### src/rtl/pc_sequencer_pkg.sv
// Shared CPU definitions: sequencer state encoding, opcode classes, link register.
// Latency: n/a (constants, types and a pure helper function only).
// Backpressure: n/a.
package pc_sequencer_pkg;

  typedef enum logic [2:0] {
    ST_HALT   = 3'd0,
    ST_FETCH  = 3'd1,
    ST_DECODE = 3'd2,
    ST_EXEC   = 3'd3,
    ST_LINK   = 3'd4,
    ST_FAULT  = 3'd5
  } state_t;

  // Opcode classes understood by both the decoder and the next-PC logic.
  localparam logic [10:0] CODE_BRANCH      = 11'd31;
  localparam logic [10:0] CODE_BRANCH_LINK = 11'd32;

  // Register written with the return address on branch-and-link.
  localparam logic [3:0]  LINK_REG         = 4'd14;

  // Sign-extend a 24-bit word offset to the 32-bit PC width.
  function automatic logic [31:0] sext32(input logic [23:0] v);
    return {{8{v[23]}}, v};
  endfunction

endpackage

### src/rtl/pc_sequencer_next_pc_calc.sv
// Next-PC and link-value arithmetic for the sequencer; all sums wrap modulo 2^32.
// Latency: purely combinational, zero cycles.
// Backpressure: none; outputs follow inputs.
module next_pc_calc #(
  parameter logic [10:0] CODE_BRANCH      = pc_sequencer_pkg::CODE_BRANCH,
  parameter logic [10:0] CODE_BRANCH_LINK = pc_sequencer_pkg::CODE_BRANCH_LINK
) (
  input  logic [31:0] pc,
  input  logic [10:0] code,
  input  logic [23:0] offset,
  output logic [31:0] next_pc,
  output logic [31:0] link_value
);
  import pc_sequencer_pkg::*;

  // Branches take the signed offset, everything else falls through to pc+1.
  always_comb begin
    link_value = pc + 32'd1;
    if ((code == CODE_BRANCH) || (code == CODE_BRANCH_LINK)) begin
      next_pc = pc + sext32(offset);
    end else begin
      next_pc = link_value;
    end
  end

endmodule

### src/rtl/pc_sequencer.sv
// Fetch/decode/execute sequencer owning the PC, branch redirect and r14 link write.
// Latency: one state per stage; instr_valid and exec_start are registered pulses.
// Backpressure: imem_req and rf_link_we are held until their ack; decode/exec wait on ctl_valid/exec_done.
module pc_sequencer #(
  parameter logic [31:0] RESET_PC         = 32'd0,
  parameter logic [10:0] CODE_BRANCH      = pc_sequencer_pkg::CODE_BRANCH,
  parameter logic [10:0] CODE_BRANCH_LINK = pc_sequencer_pkg::CODE_BRANCH_LINK,
  parameter logic [3:0]  LINK_REG         = pc_sequencer_pkg::LINK_REG,
  parameter logic [7:0]  FETCH_TIMEOUT    = 8'd255
) (
  input  logic        clk,
  input  logic        reset_n,
  input  logic        run,
  output logic        imem_req,
  output logic [31:0] imem_addr,
  input  logic        imem_ack,
  input  logic [31:0] imem_rdata,
  output logic [31:0] instr,
  output logic        instr_valid,
  input  logic        ctl_valid,
  input  logic [10:0] ALUCtl_code,
  input  logic [23:0] br_address,
  output logic        exec_start,
  input  logic        exec_done,
  output logic        rf_link_we,
  output logic [3:0]  rf_link_addr,
  output logic [31:0] rf_link_data,
  input  logic        rf_link_ack,
  output logic [31:0] pc,
  output logic [31:0] retire_count,
  output logic        halted,
  output logic        fault
);
  import pc_sequencer_pkg::*;

  state_t      state;
  state_t      next_state;
  logic [7:0]  wait_cnt;
  logic [10:0] code_q;
  logic [23:0] offset_q;
  logic [31:0] next_pc;
  logic [31:0] link_value;
  logic        fetch_timeout;
  logic        is_link;
  logic        retire;

  next_pc_calc #(
    .CODE_BRANCH      (CODE_BRANCH),
    .CODE_BRANCH_LINK (CODE_BRANCH_LINK)
  ) u_next_pc (
    .pc         (pc),
    .code       (code_q),
    .offset     (offset_q),
    .next_pc    (next_pc),
    .link_value (link_value)
  );

  // An ack in the timeout cycle wins, so the timeout term excludes imem_ack.
  assign fetch_timeout = (state == ST_FETCH) && !imem_ack &&
                         (wait_cnt == (FETCH_TIMEOUT - 8'd1));
  assign is_link       = (code_q == CODE_BRANCH_LINK);
  assign retire        = ((state == ST_EXEC) && exec_done && !is_link) ||
                         ((state == ST_LINK) && rf_link_ack);

  // State register; reset drops every request output at once.
  always_ff @(posedge clk or negedge reset_n) begin
    if (!reset_n) begin
      state <= ST_HALT;
    end else begin
      state <= next_state;
    end
  end

  // Next-state selection; run is only looked at in HALT and at retire.
  always_comb begin
    next_state = state;
    unique case (state)
      ST_HALT:   if (run) next_state = ST_FETCH;
      ST_FETCH: begin
        if (imem_ack)           next_state = ST_DECODE;
        else if (fetch_timeout) next_state = ST_FAULT;
      end
      ST_DECODE: if (ctl_valid) next_state = ST_EXEC;
      ST_EXEC: begin
        if (exec_done) begin
          if (is_link) next_state = ST_LINK;
          else         next_state = run ? ST_FETCH : ST_HALT;
        end
      end
      ST_LINK:   if (rf_link_ack) next_state = run ? ST_FETCH : ST_HALT;
      ST_FAULT:  next_state = ST_FAULT;
      default:   next_state = ST_FAULT;
    endcase
  end

  // Level outputs decoded straight from the state.
  always_comb begin
    imem_req   = (state == ST_FETCH);
    rf_link_we = (state == ST_LINK);
    halted     = (state == ST_HALT);
    fault      = (state == ST_FAULT);
  end

  assign imem_addr    = pc;
  assign rf_link_addr = LINK_REG;

  // Datapath: PC, captured instruction/control, pulses, retire and fetch-wait counters.
  always_ff @(posedge clk or negedge reset_n) begin
    if (!reset_n) begin
      pc           <= RESET_PC;
      retire_count <= 32'd0;
      instr        <= 32'd0;
      instr_valid  <= 1'b0;
      exec_start   <= 1'b0;
      code_q       <= 11'd0;
      offset_q     <= 24'd0;
      rf_link_data <= 32'd0;
      wait_cnt     <= 8'd0;
    end else begin
      instr_valid <= (state == ST_FETCH) && imem_ack;
      exec_start  <= (state == ST_DECODE) && ctl_valid;
      if ((state == ST_FETCH) && imem_ack) begin
        instr <= imem_rdata;
      end
      if ((state == ST_DECODE) && ctl_valid) begin
        code_q   <= ALUCtl_code;
        offset_q <= br_address;
      end
      if ((state == ST_EXEC) && exec_done) begin
        pc <= next_pc;
        if (is_link) begin
          rf_link_data <= link_value;
        end
      end
      if (retire) begin
        retire_count <= retire_count + 32'd1;
      end
      if ((state == ST_FETCH) && !imem_ack) begin
        wait_cnt <= wait_cnt + 8'd1;
      end else begin
        wait_cnt <= 8'd0;
      end
    end
  end

endmodule
### config.mk
export PLATFORM = asap7
export DESIGN_NAME = pc_sequencer
export DESIGN_NICKNAME = d
export VERILOG_FILES = /design/src/rtl/pc_sequencer_pkg.sv /design/src/rtl/pc_sequencer_next_pc_calc.sv /design/src/rtl/pc_sequencer.sv
export SDC_FILE = /design/constraint.sdc
export NUM_CORES = 1
export LEC_CHECK = 0
export ABC_AREA = 1
export BUFFER_PORTS_ARGS = -buffer_cell BUFx2_ASAP7_75t_R
export CELL_PAD_IN_SITES_DETAIL_PLACEMENT = 0
export CELL_PAD_IN_SITES_GLOBAL_PLACEMENT = 2
export CORE_ASPECT_RATIO = 1.75
export CORE_MARGIN = 1
export CORE_UTILIZATION = 38
export CORNER = BC
export CTS_BUF_LIST = BUFx8_ASAP7_75t_R
export DETAILED_ROUTE_END_ITERATION = 10
export GPL_ROUTABILITY_DRIVEN = 1
export GPL_TIMING_DRIVEN = 0
export PLACE_DENSITY_LB_ADDON = 0.15
export SYNTH_ARGS = -nofsm -noshare
export SYNTH_HDL_FRONTEND = slang
export SYNTH_SLANG_ARGS = --single-unit
### constraint.sdc
# times in ps, capacitances in fF
create_clock -name clk -period 260 [get_ports clk]
set_input_delay 26 -clock clk [delete_from_list [all_inputs] [get_ports clk]]
set_output_delay 26 -clock clk [all_outputs]
set_load 10 [all_outputs]
Word level (Yosys, flattened, before mapping)
Index checks and enable logic that the tools add are counted.
{"block": "word_totals", "regBits": 176, "input_bits": 74, "output_inout_bits": 170, "elab_cells": 52}
{"block": "classes", "n_addsub": 4, "n_eq_ne": 13, "mux": 11, "reduce_logical": 14}
{"op": "$add 32x1->32 const B", "count": 2}
{"op": "$add 32x32->32", "count": 1}
{"op": "$mux 32", "count": 1}
{"op": "$mux 3", "count": 7}
{"op": "$pmux 3 s5", "count": 1}
{"op": "$eq 11x5->1 const B", "count": 1}
{"op": "$eq 11x6->1 const B", "count": 1}
{"op": "$add 8x1->8 const B", "count": 1}
{"op": "$eq 8x8->1 const B", "count": 1}
{"op": "$mux 8", "count": 1}
{"op": "$logic_and 1x1->1", "count": 7}
{"op": "$eq 3x2->1 const B", "count": 2}
{"op": "$eq 3x3->1 const B", "count": 2}
{"op": "$ne 2x2->1 const B", "count": 3}
{"op": "$reduce_and 5->1", "count": 1}
{"op": "$eq 3x1->1 const B", "count": 1}
{"op": "$logic_not 3->1", "count": 1}
{"op": "$ne 3x1->1 const B", "count": 1}
{"op": "$logic_not 1->1", "count": 2}
{"op": "$logic_or 1x1->1", "count": 2}
{"op": "$ne 2x1->1 const B", "count": 1}
{"op": "$reduce_and 2->1", "count": 1}
{"op": "$mux 1", "count": 1}

Depth between registers and ports, before layout
Gate-level depths: netlist (run 1).
{"block": "depth", "depth_word": 6, "depth_mapped": 13, "mapped_depth_nobuf": 12}

Modules after synthesis
From an unflattened synthesis (run 1), not the netlist that was laid out.
{"block": "unflattened", "hier_cells": 1649, "hier_area_um2": 198.930}
{"module": "pc_sequencer", "n_inst": 1, "cells_each": 941, "area_per_inst_um2": 127.415, "seq_area_each_um2": 66.718}
{"module": "next_pc_calc", "n_inst": 1, "cells_each": 708, "area_per_inst_um2": 71.515, "seq_area_each_um2": 0.000}

Least setup slack after synthesis (run 1)
Ideal clock, no wire load.
{"block": "synth_timing", "kind": "register -> register", "startpoint": "register pc[1] (netlist: imem_addr[1])", "endpoint": "register pc[20] (netlist: imem_addr[20])", "setup_ps": 15.0, "t_arrival_ps": 240.6, "t_required_ps": 245.0, "path_slack_ps": 4.3, "stages_incl_launch_ff": 12, "path_buffers": 0, "period_less_slack_ps": 255.7, "cell_sequence": "DFFASRHQNx1 -> INVx2 -> FAx1 -> NOR3x1 -> AOI21x1 -> NOR2x1 -> OAI21x1 -> INVx1 -> AOI21x1 -> XOR2x1 -> NOR2x1 -> OAI21x1"}
{"block": "synth_between", "elab_chain_cells": 2, "word_cells_on_any_way": 3, "classes_between": "add/sub (2); mux (1)"}
{"item": "from (decl)", "line": "pc_sequencer.sv:29", "text": "output logic [31:0] pc,"}
{"item": "from (signal assigned)", "line": "pc_sequencer.sv:130", "text": "pc <= next_pc;"}
{"item": "$add 32x1->32 or $add 32x32->32 (tied branches)", "line": "pc_sequencer_next_pc_calc.sv:18, pc_sequencer_next_pc_calc.sv:20"}
{"item": "$mux 32 *", "line": "pc_sequencer_next_pc_calc.sv:19", "text": "if ((code == CODE_BRANCH) || (code == CODE_BRANCH_LINK)) begin"}
Mark *: on every way between the ends. The rest lies on a longest branch, timed or not.
A chain may end at the register's enable or synchronous reset.

Worst setup path in the final report (run 1)
{"block": "layout_timing", "startpoint": "register offset_q[0]", "endpoint": "register pc[20] (netlist: imem_addr[20])"}
{"block": "layout_between", "elab_chain_cells": 2}
{"item": "from (decl)", "line": "pc_sequencer.sv:40", "text": "logic [23:0] offset_q;"}
{"item": "from (signal assigned)", "line": "pc_sequencer.sv:127", "text": "offset_q <= br_address;"}
{"item": "$add 32x32->32", "line": "pc_sequencer_next_pc_calc.sv:20", "text": "next_pc = pc + sext32(offset);"}
{"item": "$mux 32", "line": "pc_sequencer_next_pc_calc.sv:19"}
No other way between the ends.

==> flow_metrics.tcl, run 1 <==
set metrics [dict create \
    initialDrtViolationCount 180 \
    drive_gt1_frac 0.355 \
    finalCritPeriodShare 0.966 \
    p_total_mw 8.06 \
    required_ps 298 \
    peakVddDrop_mv 15.7 \
    r2r_end "imem_addr[20]" \
    first_global_vias 13373 \
    avgSynthCellArea_um2 0.129 \
    r2r_slack_ps 9 \
    drv_cap 0 \
    cp-start-kind "register" \
    ant_nets 0 \
    grt_pass1_wl_um 7410 \
    async_flop_share 1.00 \
    syn_inst 1404 \
    wl_m3_um 2880 \
    critPathLaunch "offset_q[0]" \
    worst_pin_slew_ps 150 \
    wl_m4_um 370 \
    drv_slew 0 \
    design.core.area_um2 471 \
    grt_usage 0.105 \
    yosysTopAreaCell "DFFASRHQNx1" \
    vias 13820 \
    max_freq_ghz 3.98 \
    viasPerCell 6.27 \
    power-per-cell-area_nw_per_um2 35100 \
    syn_to_final_growth_pct 26.7 \
    synth_seq_cells 176 \
    clock_sinks 176 \
    critPathCaptureType "register" \
    clockBufferDepth 2 \
    io_buffer_count 237 \
    synthMostInstantiatedCell "NOR2x1" \
    r2r_cells 11 \
    cts_tree "done" \
    placed_cells 2033 \
    rows 106 \
    fin_util 0.487 \
    nFillCells 2820 \
    cts_root_buffer "BUFx8" \
    ios 244 \
    slew_headroom 0.530 \
    die_y_um 30.9 \
    netlist_area_um2 181 \
    synthTopCellsByCount "NOR2x1 (201), INVx1 (200), DFFASRHQNx1 (176)" \
    worstSetupEndpoint "imem_addr[20]" \
    diodes 0 \
    synth_top_area_share 0.368 \
    stdcell_count 2205 \
    ys.flop_type "DFFASRHQNx1" \
    wl_m2_um 1550 \
    ys_seq_area_frac 0.368 \
    critPathArrivalTime_ps 289 \
    setup_viol 0 \
    status "finished clean" \
    path_clk_slew_ps 15 \
    hold_viol 0 \
    post_drt_wl_per_cell_um 2.25 \
    p_leak_nw 123 \
    drc 0 \
    dieArea_um2 572 \
    setup-tns-final_ps 0 \
    htree_levels 4 \
    worstSkewPairLatency_ps 52 \
    worstSetupPathType "register to register" \
    grt_overflow 0 \
    netlist_top_cells_area "DFFASRHQNx1 (37%), NOR2x1 (9.7%), AO21x1 (7.9%)" \
    place.gp.congestion 0.614 \
    fin_crit_ps 251 \
    finClkSkew_ps 4.85 \
    initial_core_util 0.384 \
    min_path_type "input port to register" \
    grt_max_degree 68 \
    finalNetCount 2055 \
    ys_types 44 \
    numCtsBuffers 17 \
    yosys_warnings 1 \
    hpwl_um 4080 \
    wirelength_um 4960 \
    r2r-start "offset_q[0]" \
    die_w_um 18.5 \
    cp_max_fo 3 \
    dr.pass1.iters 3 \
]
==> layout by cell type, fill, tap and decap left out, drive strengths merged, types with 10 or more instances in the layout <==
| cell type | synthesis | final |
|---|---|---|
| XOR2 | 63 | 63 |
| OA21 | 35 | 35 |
| NOR3 | 10 | 10 |
| DFFASRHQN | 176 | 176 |
| INV | 219 | 227 |
| XNOR2 | 23 | 23 |
| NAND3 | 12 | 12 |
| AOI21 | 70 | 70 |
| AO21 | 164 | 164 |
| TIEHI | 1 | 179 |
| OAI21 | 83 | 83 |
| NOR2 | 216 | 216 |
| AND2 | 25 | 25 |
| NAND2 | 101 | 101 |
| BUF | 93 | 490 |
| AND3 | 66 | 66 |
==> critical path, cell delays in order, from the launching register on <==
cell         delay, ps
DFFASRHQNx1         53
NOR2x2              17
FAx1                26
NOR3x1              24
AOI21x1             20
NOR2x1              12
OAI21x1             15
INVx1               10
AOI21x1             12
XOR2x1              23
NOR2x1              12
OAI21x1             10
==> worst min-delay path by stage <==
| stage | cells after the start | slack, ps | startpoint | to |
|---|---|---|---|---|
| final | 4 | 6 | imem_ack | wait_cnt[0] |
| after global routing | 4 | 2 | imem_ack | wait_cnt[0] |
| after CTS | 4 | 0.2 | br_address[18] | offset_q[18] |
| after detailed placement | 1 | 41 | retire_count[18] | retire_count[18] |
| after global placement | 1 | 41 | retire_count[18] | retire_count[18] |
| after floorplan | 0 | 9 | reset_n | code_q[0] |
==> sequential cells by signal (all words and copies together), names as in the netlist <==
| register | count |
|---|---|
| exec_start | 1 |
| code_q | 11 |
| instr | 32 |
| offset_q | 24 |
| rf_link_data | 32 |
| wait_cnt | 8 |
| state | 3 |
| imem_addr | 32 |
| instr_valid | 1 |
| retire_count | 32 |
==> per-stage QoR <==
stage | hold WS (ps) | cell area, µm² | setup slack (ps)
6_report | 5.89 | 230 | 8.89
5_1_grt | 2.47 | 230 | -0.969
4_1_cts | 0.169 | 228 | 0.893
3_5_place_dp | 40.6 | 213 | -6.51
3_3_place_gp | 40.8 | 212 | -20.6
2_1_floorplan | 9.10 | 189 | 4.34
==> timing repair <==
| action | in CTS | in global routing |
|---|---|---|
| endpoints found under the setup margin | 3 | 5 |
| hold buffers | 127 | 0 |
| gates resized for setup | 0 | 2 |
| hold endpoints to repair | 125 | 0 |
| setup buffers | 1 | 12 |
| pin swaps | 0 | 6 |
==> power breakdown <==
part	internal, mW	switching [mW]	total [mW]
registers	1.37	0.381	1.75
clock network	0.363	0.457	0.820
logic	1.97	3.52	5.49
total	3.70	4.36	8.06
==> per-layer routing <==
layer  vias up  track usage  part of all wire
M7           -            0                 0
M6           0            0                 0
M5           0       0.0271             0.031
M4         130       0.0329             0.075
M3         613        0.255              0.58
M2        7703        0.189              0.31
M1        5374            -                 -
==> layout make-up <==
cell class | count | area (µm²) | area share
flip-flops and latches | 176 | 66.7 | 0.291
clock inverters | 14 | 2.84 | 0.0124
tie cells | 180 | 7.87 | 0.0343
well taps | 212 | 6.18 | 0.0269
plain buffers | 93 | 7.92 | 0.0345
clock buffers | 18 | 3.15 | 0.0137
inverters | 219 | 9.91 | 0.0432
repair buffers | 379 | 28.3 | 0.123
multi-input cells | 914 | 96.6 | 0.421
==> cells by family after synthesis <==
| family | after synthesis | synth area share |
|---|---|---|
| AND/OR/NAND/NOR | 453 | 0.241 |
| AO/OA/AOI/OAI | 367 | 0.209 |
| buffers and inverters | 312 | 0.0984 |
| flip-flops | 176 | 0.368 |
| XOR/XNOR | 86 | 0.0769 |
| adder cells (fa/ha/maj) | 8 | 0.00620 |
| other | 2 | 0.000483 |
(Power assumes the default switching activity.)
==> inputs of run 2 (changes only) <==
GPL_ROUTABILITY_DRIVEN = default   (was 1)
PLACE_DENSITY_LB_ADDON = 0.1   (was 0.15)
==> flow_metrics.tcl, run 2 (synthesis results as in run 1) <==
set metrics [dict create \
    power_frac_comb 0.684 \
    final_common_cell "BUFx2" \
    drv_slew 0 \
    dpl-instance-area_um2 213 \
    finalCritPeriodShare 0.975 \
    rsz0062_at_grt "yes" \
    fin_crit_ps 253 \
    numCtsBuffers 17 \
    place.gp.congestion 0.610 \
    cts_root_buffer "BUFx8" \
    initial_core_util 0.384 \
    power-per-cell-area_nw_per_um2 35100 \
    r2r_slack_ps 7 \
    die_w_um 18.5 \
    r2r_end "imem_addr[26]" \
    rows 106 \
    status "finished clean" \
    post_drt_wl_per_cell_um 2.26 \
    finalNetCount 2051 \
    cts_tree "done" \
    worst_pin_slew_ps 184 \
    wirelength_um 4970 \
    finClkSkew_ps 5.76 \
    ant_nets 0 \
    pwr-share-seq 0.218 \
    vias 13784 \
    initialDrtViolationCount 180 \
    diodes 0 \
    p_total_mw 8.03 \
    setup_viol 0 \
    io_buffer_count 237 \
    path_clk_slew_ps 18 \
    min_path_type "input port to async pin" \
    drc 0 \
    worstSkewPairLatency_ps 53 \
    hold_viol 0 \
    clockBufferDepth 2 \
    placed_cells 2033 \
    die_y_um 30.9 \
    dr.pass1.iters 3 \
    pwr-share-clk 0.098 \
    cp-start-kind "register" \
    r2r_cells 10 \
    internal_power_mw 3.67 \
    dieArea_um2 572 \
    design_area_um2 229 \
    max_freq_ghz 3.95 \
    peakVddDrop_mv 14.2 \
    worstSetupPathType "register to register" \
    grt_pass1_wl_um 7410 \
    ios 244 \
    first_global_vias 13405 \
    cp_max_fo 4 \
    hpwl_um 4090 \
    design.core.area_um2 471 \
    syn_to_final_growth_pct 26.2 \
    netSwitchingFraction 0.543 \
    critPathCaptureType "register" \
    r2r-start "imem_addr[14]" \
    slew_headroom 0.426 \
    critPathArrivalTime_ps 290 \
    drv_cap 0 \
    worstSetupEndpoint "imem_addr[26]" \
    critPathLaunch "imem_addr[14]" \
    fin_util 0.485 \
    required_ps 297 \
    htree_levels 4 \
    grt_overflow 0 \
    stdcell_count 2201 \
    drive_gt1_frac 0.352 \
    grt_usage 0.105 \
    clock_sinks 176 \
    grt_max_degree 70 \
    p_leak_nw 122 \
    viasPerCell 6.26 \
    switchingPower_mw 4.36 \
    final_cell_mix "BUFx2 (426), NOR2x1 (201), INVx1 (200)" \
]
## run 2: power by group through the flow
| stage | Sequential (mW) | Combinational (mW) | Clock (mW) |
|---|---|---|---|
| 6_report | 1.75 | 5.50 | 0.786 |
| 5_1_grt | 1.77 | 5.68 | 0.831 |
| 4_1_cts | 1.76 | 5.47 | 0.804 |
| 3_5_place_dp | 1.78 | 5.40 | 0 |
| 3_3_place_gp | 1.79 | 5.39 | 0 |
| 2_1_floorplan | 1.72 | 4.55 | 0 |
## run 2: worst min-delay path by stage
| stage | endpoint | slack [ps] | depth (start not counted) |
|---|---|---|---|
| 3_5_place_dp | instr[25] | 41 | 2 |
| 4_1_cts | state[0] | 0.5 | 4 |
| 6_report | offset_q[20] | 3 | 3 |
| 2_1_floorplan | code_q[0] | 9 | 0 |
| 5_1_grt | offset_q[20] | 1 | 4 |
| 3_3_place_gp | instr[6] | 41 | 2 |
## run 2: layer usage
| metal | share of wire | routed length, µm | GRT usage |
|---|---|---|---|
| M3 | 0.59 | 2940 | 0.261 |
| M6 | 0 | 0 | 0 |
| M4 | 0.068 | 336 | 0.0306 |
| M7 | 0 | 0 | 0 |
| M2 | 0.31 | 1560 | 0.185 |
| M5 | 0.025 | 126 | 0.0238 |
## run 2: area by class of cell
class | count | area, µm²
clock inverters | 15 | 2.54
tie cells | 180 | 7.87
multi-input cells | 914 | 96.5
clock buffers | 17 | 2.97
well taps | 212 | 6.18
fillers | 2802 | 243
flip-flops and latches | 176 | 66.7
repair buffers | 375 | 28.0
plain buffers | 93 | 7.92
inverters | 219 | 9.91
## run 2: through the flow
stage                     setup TNS (ps)  worst slack, ps  hold WS (ps)
after detailed placement           -15.3            -9.20          40.9
after CTS                              0            0.627         0.487
after global placement             -1388            -25.6          40.8
final                                  0             6.54          3.25
after floorplan                        0             4.34          9.10
after global routing               -3.93            -3.89          1.45
## run 2: repair_timing
item / CTS / global route
endpoints found under the setup margin: 3 / 4
endpoints found under the hold margin: 114 / 2
setup buffers: 1 / 11
pin swaps: 1 / 5
resized for setup: 0 / 1
hold buffers: 123 / 1
## run 2: worst max-delay path, cell delays in order (launching register included)
cell	delay (ps)
DFFASRHQNx1	60
XOR2x2	34
INVx1	15
NOR2x1	19
NAND2x1	18
OAI21x1	21
AO21x1	22
NOR2x1	13
NAND2x1	10
AOI21x1	11
OAI21x1	12
==> inputs of run 3 (changes only) <==
BUFFER_PORTS_ARGS = default   (was -buffer_cell BUFx2_ASAP7_75t_R)
CORE_UTILIZATION = 42   (was 38)
CTS_CLUSTER_SIZE = 10   (was default)
DONT_BUFFER_PORTS = 1   (was default)
MAX_ROUTING_LAYER = M5   (was default)
==> flow_metrics.tcl, run 3 (synthesis results as in run 1) <==
set metrics [dict create \
    status "finished clean" \
    hold_viol 0 \
    worstSkewPairLatency_ps 55 \
    clock_sinks 176 \
    design.core.area_um2 427 \
    drc 0 \
    max_freq_ghz 3.91 \
    final_cell_mix "BUFx2 (266), NOR2x1 (200), INVx1 (194)" \
    finClkSkew_ps 5.54 \
    grt_usage 0.147 \
    fin_ws_ps 4.36 \
    cp_max_fo 5 \
    drv_cap 0 \
    post_drt_wl_per_cell_um 2.41 \
    rows 101 \
    pre_cts_ws_ps -23.4 \
    fin_crit_ps 256 \
    die_y_um 29.5 \
    drv_slew 0 \
    holdPathStages 4 \
    io_buffer_count 0 \
    critPathCaptureType "register" \
    place.gp.congestion 0.652 \
    cp-start-kind "register" \
    syn_to_final_growth_pct 20.6 \
    grt_pass1_wl_um 7260 \
    diodes 0 \
    critPathArrivalTime_ps 292 \
    hpwl_um 3890 \
    initial_core_util 0.424 \
    finalNetCount 1893 \
    final_common_cell "BUFx2" \
    r2r_slack_ps 4 \
    grt_max_degree 177 \
    initialDrtViolationCount 246 \
    vias 13193 \
    numCtsBuffers 17 \
    dr.pass1.iters 4 \
    required_ps 296 \
    setup_viol 0 \
    worst_pin_slew_ps 204 \
    worstSetupPathType "register to register" \
    p_leak_nw 115 \
    cts_root_buffer "BUFx8" \
    rsz0062_at_grt "yes" \
    peakVddDrop_mv 15.4 \
    grt_overflow 0 \
    wirelength_um 4900 \
    min_path_type "input port to register" \
    r2r_cells 11 \
    htree_levels 4 \
    power-per-cell-area_nw_per_um2 36500 \
    drive_gt1_frac 0.301 \
    ant_nets 0 \
    setup-tns-final_ps 0 \
    path_clk_slew_ps 15 \
    dieArea_um2 522 \
    ios 244 \
    cts_tree "done" \
    viasPerCell 6.49 \
    clockBufferDepth 2 \
    slew_headroom 0.364 \
    finalCritPeriodShare 0.983 \
    die_w_um 17.7 \
    first_global_vias 12807 \
]
## run 3: changes by cell type in the layout (fill, tap and decap cells not counted), sizes merged
cell	before	now
BUF	485	327
CKINVDC	5	8
INV	229	226
## run 3: area by class of cell
class / instances / area, µm²
buffer: 93 / 7.92
tap: 202 / 5.89
fill: 2514 / 209
tie: 180 / 7.87
multi-input combinational: 914 / 96.7
clock buffer: 17 / 2.97
sequential: 176 / 66.7
clock inverter: 15 / 3.46
inverter: 219 / 10.1
timing repair buffer: 217 / 16.8
## run 3: per-layer routing
metal	global-route usage	wire length [µm]	vias up
M7	-	0	-
M3	0.284	2870	604
M6	-	0	0
M2	0.203	1550	7420
M1	-	-	5052
M5	0.0236	146	0
M4	0.0305	330	117
## run 3: path summary, 6_finish.rpt
check	end	startpoint
setup / recovery	imem_addr[20]	imem_addr[1]
hold / removal	state[2]	rf_link_ack
min in group asynchronous	offset_q[23]	reset_n
setup reg to reg	imem_addr[20]	imem_addr[1]
hold reg to reg	retire_count[18]	retire_count[18]
max in group asynchronous	rf_link_data[19]	reset_n
## run 3: critical path, cell delays in order, from the launching register on
cell and delay, ps:
DFFASRHQNx1 49, INVx3 21, FAx1 31, NOR3x1 26, AOI21x1 20, NOR2x1 13, OAI21x1 15, INVx1 9
AOI21x1 12, XOR2x1 22, NOR2x1 11, OAI21x1 10
## run 3: report_power, final
part	internal (mW)	switching, mW
clock network	0.355	0.485
logic	1.87	3.51
registers	1.37	0.376
total	3.59	4.38
## run 3: what timing repair did
item | 4_1_cts | 5_1_grt
setup buffers | 4 | 10
hold buffers | 199 | 2
pin swaps | 0 | 6
setup endpoints to repair | 30 | 15
endpoints found under the hold margin | 249 | 14
## run 3: per-stage QoR
step | area (µm²) | power, mW | hold slack, ps | std cells | utilization
2_1_floorplan | 189 | 6.27 | 9.10 | 1582 | -
3_3_place_gp | 195 | 6.78 | 19.9 | 1784 | 0.456
3_5_place_dp | 195 | 6.79 | 21.2 | 1784 | 0.456
4_1_cts | 216 | 7.94 | 0.337 | 2019 | 0.507
5_1_grt | 218 | 8.23 | 0.145 | 2033 | 0.511
6_report | 218 | 7.97 | 2.94 | 2033 | 0.511
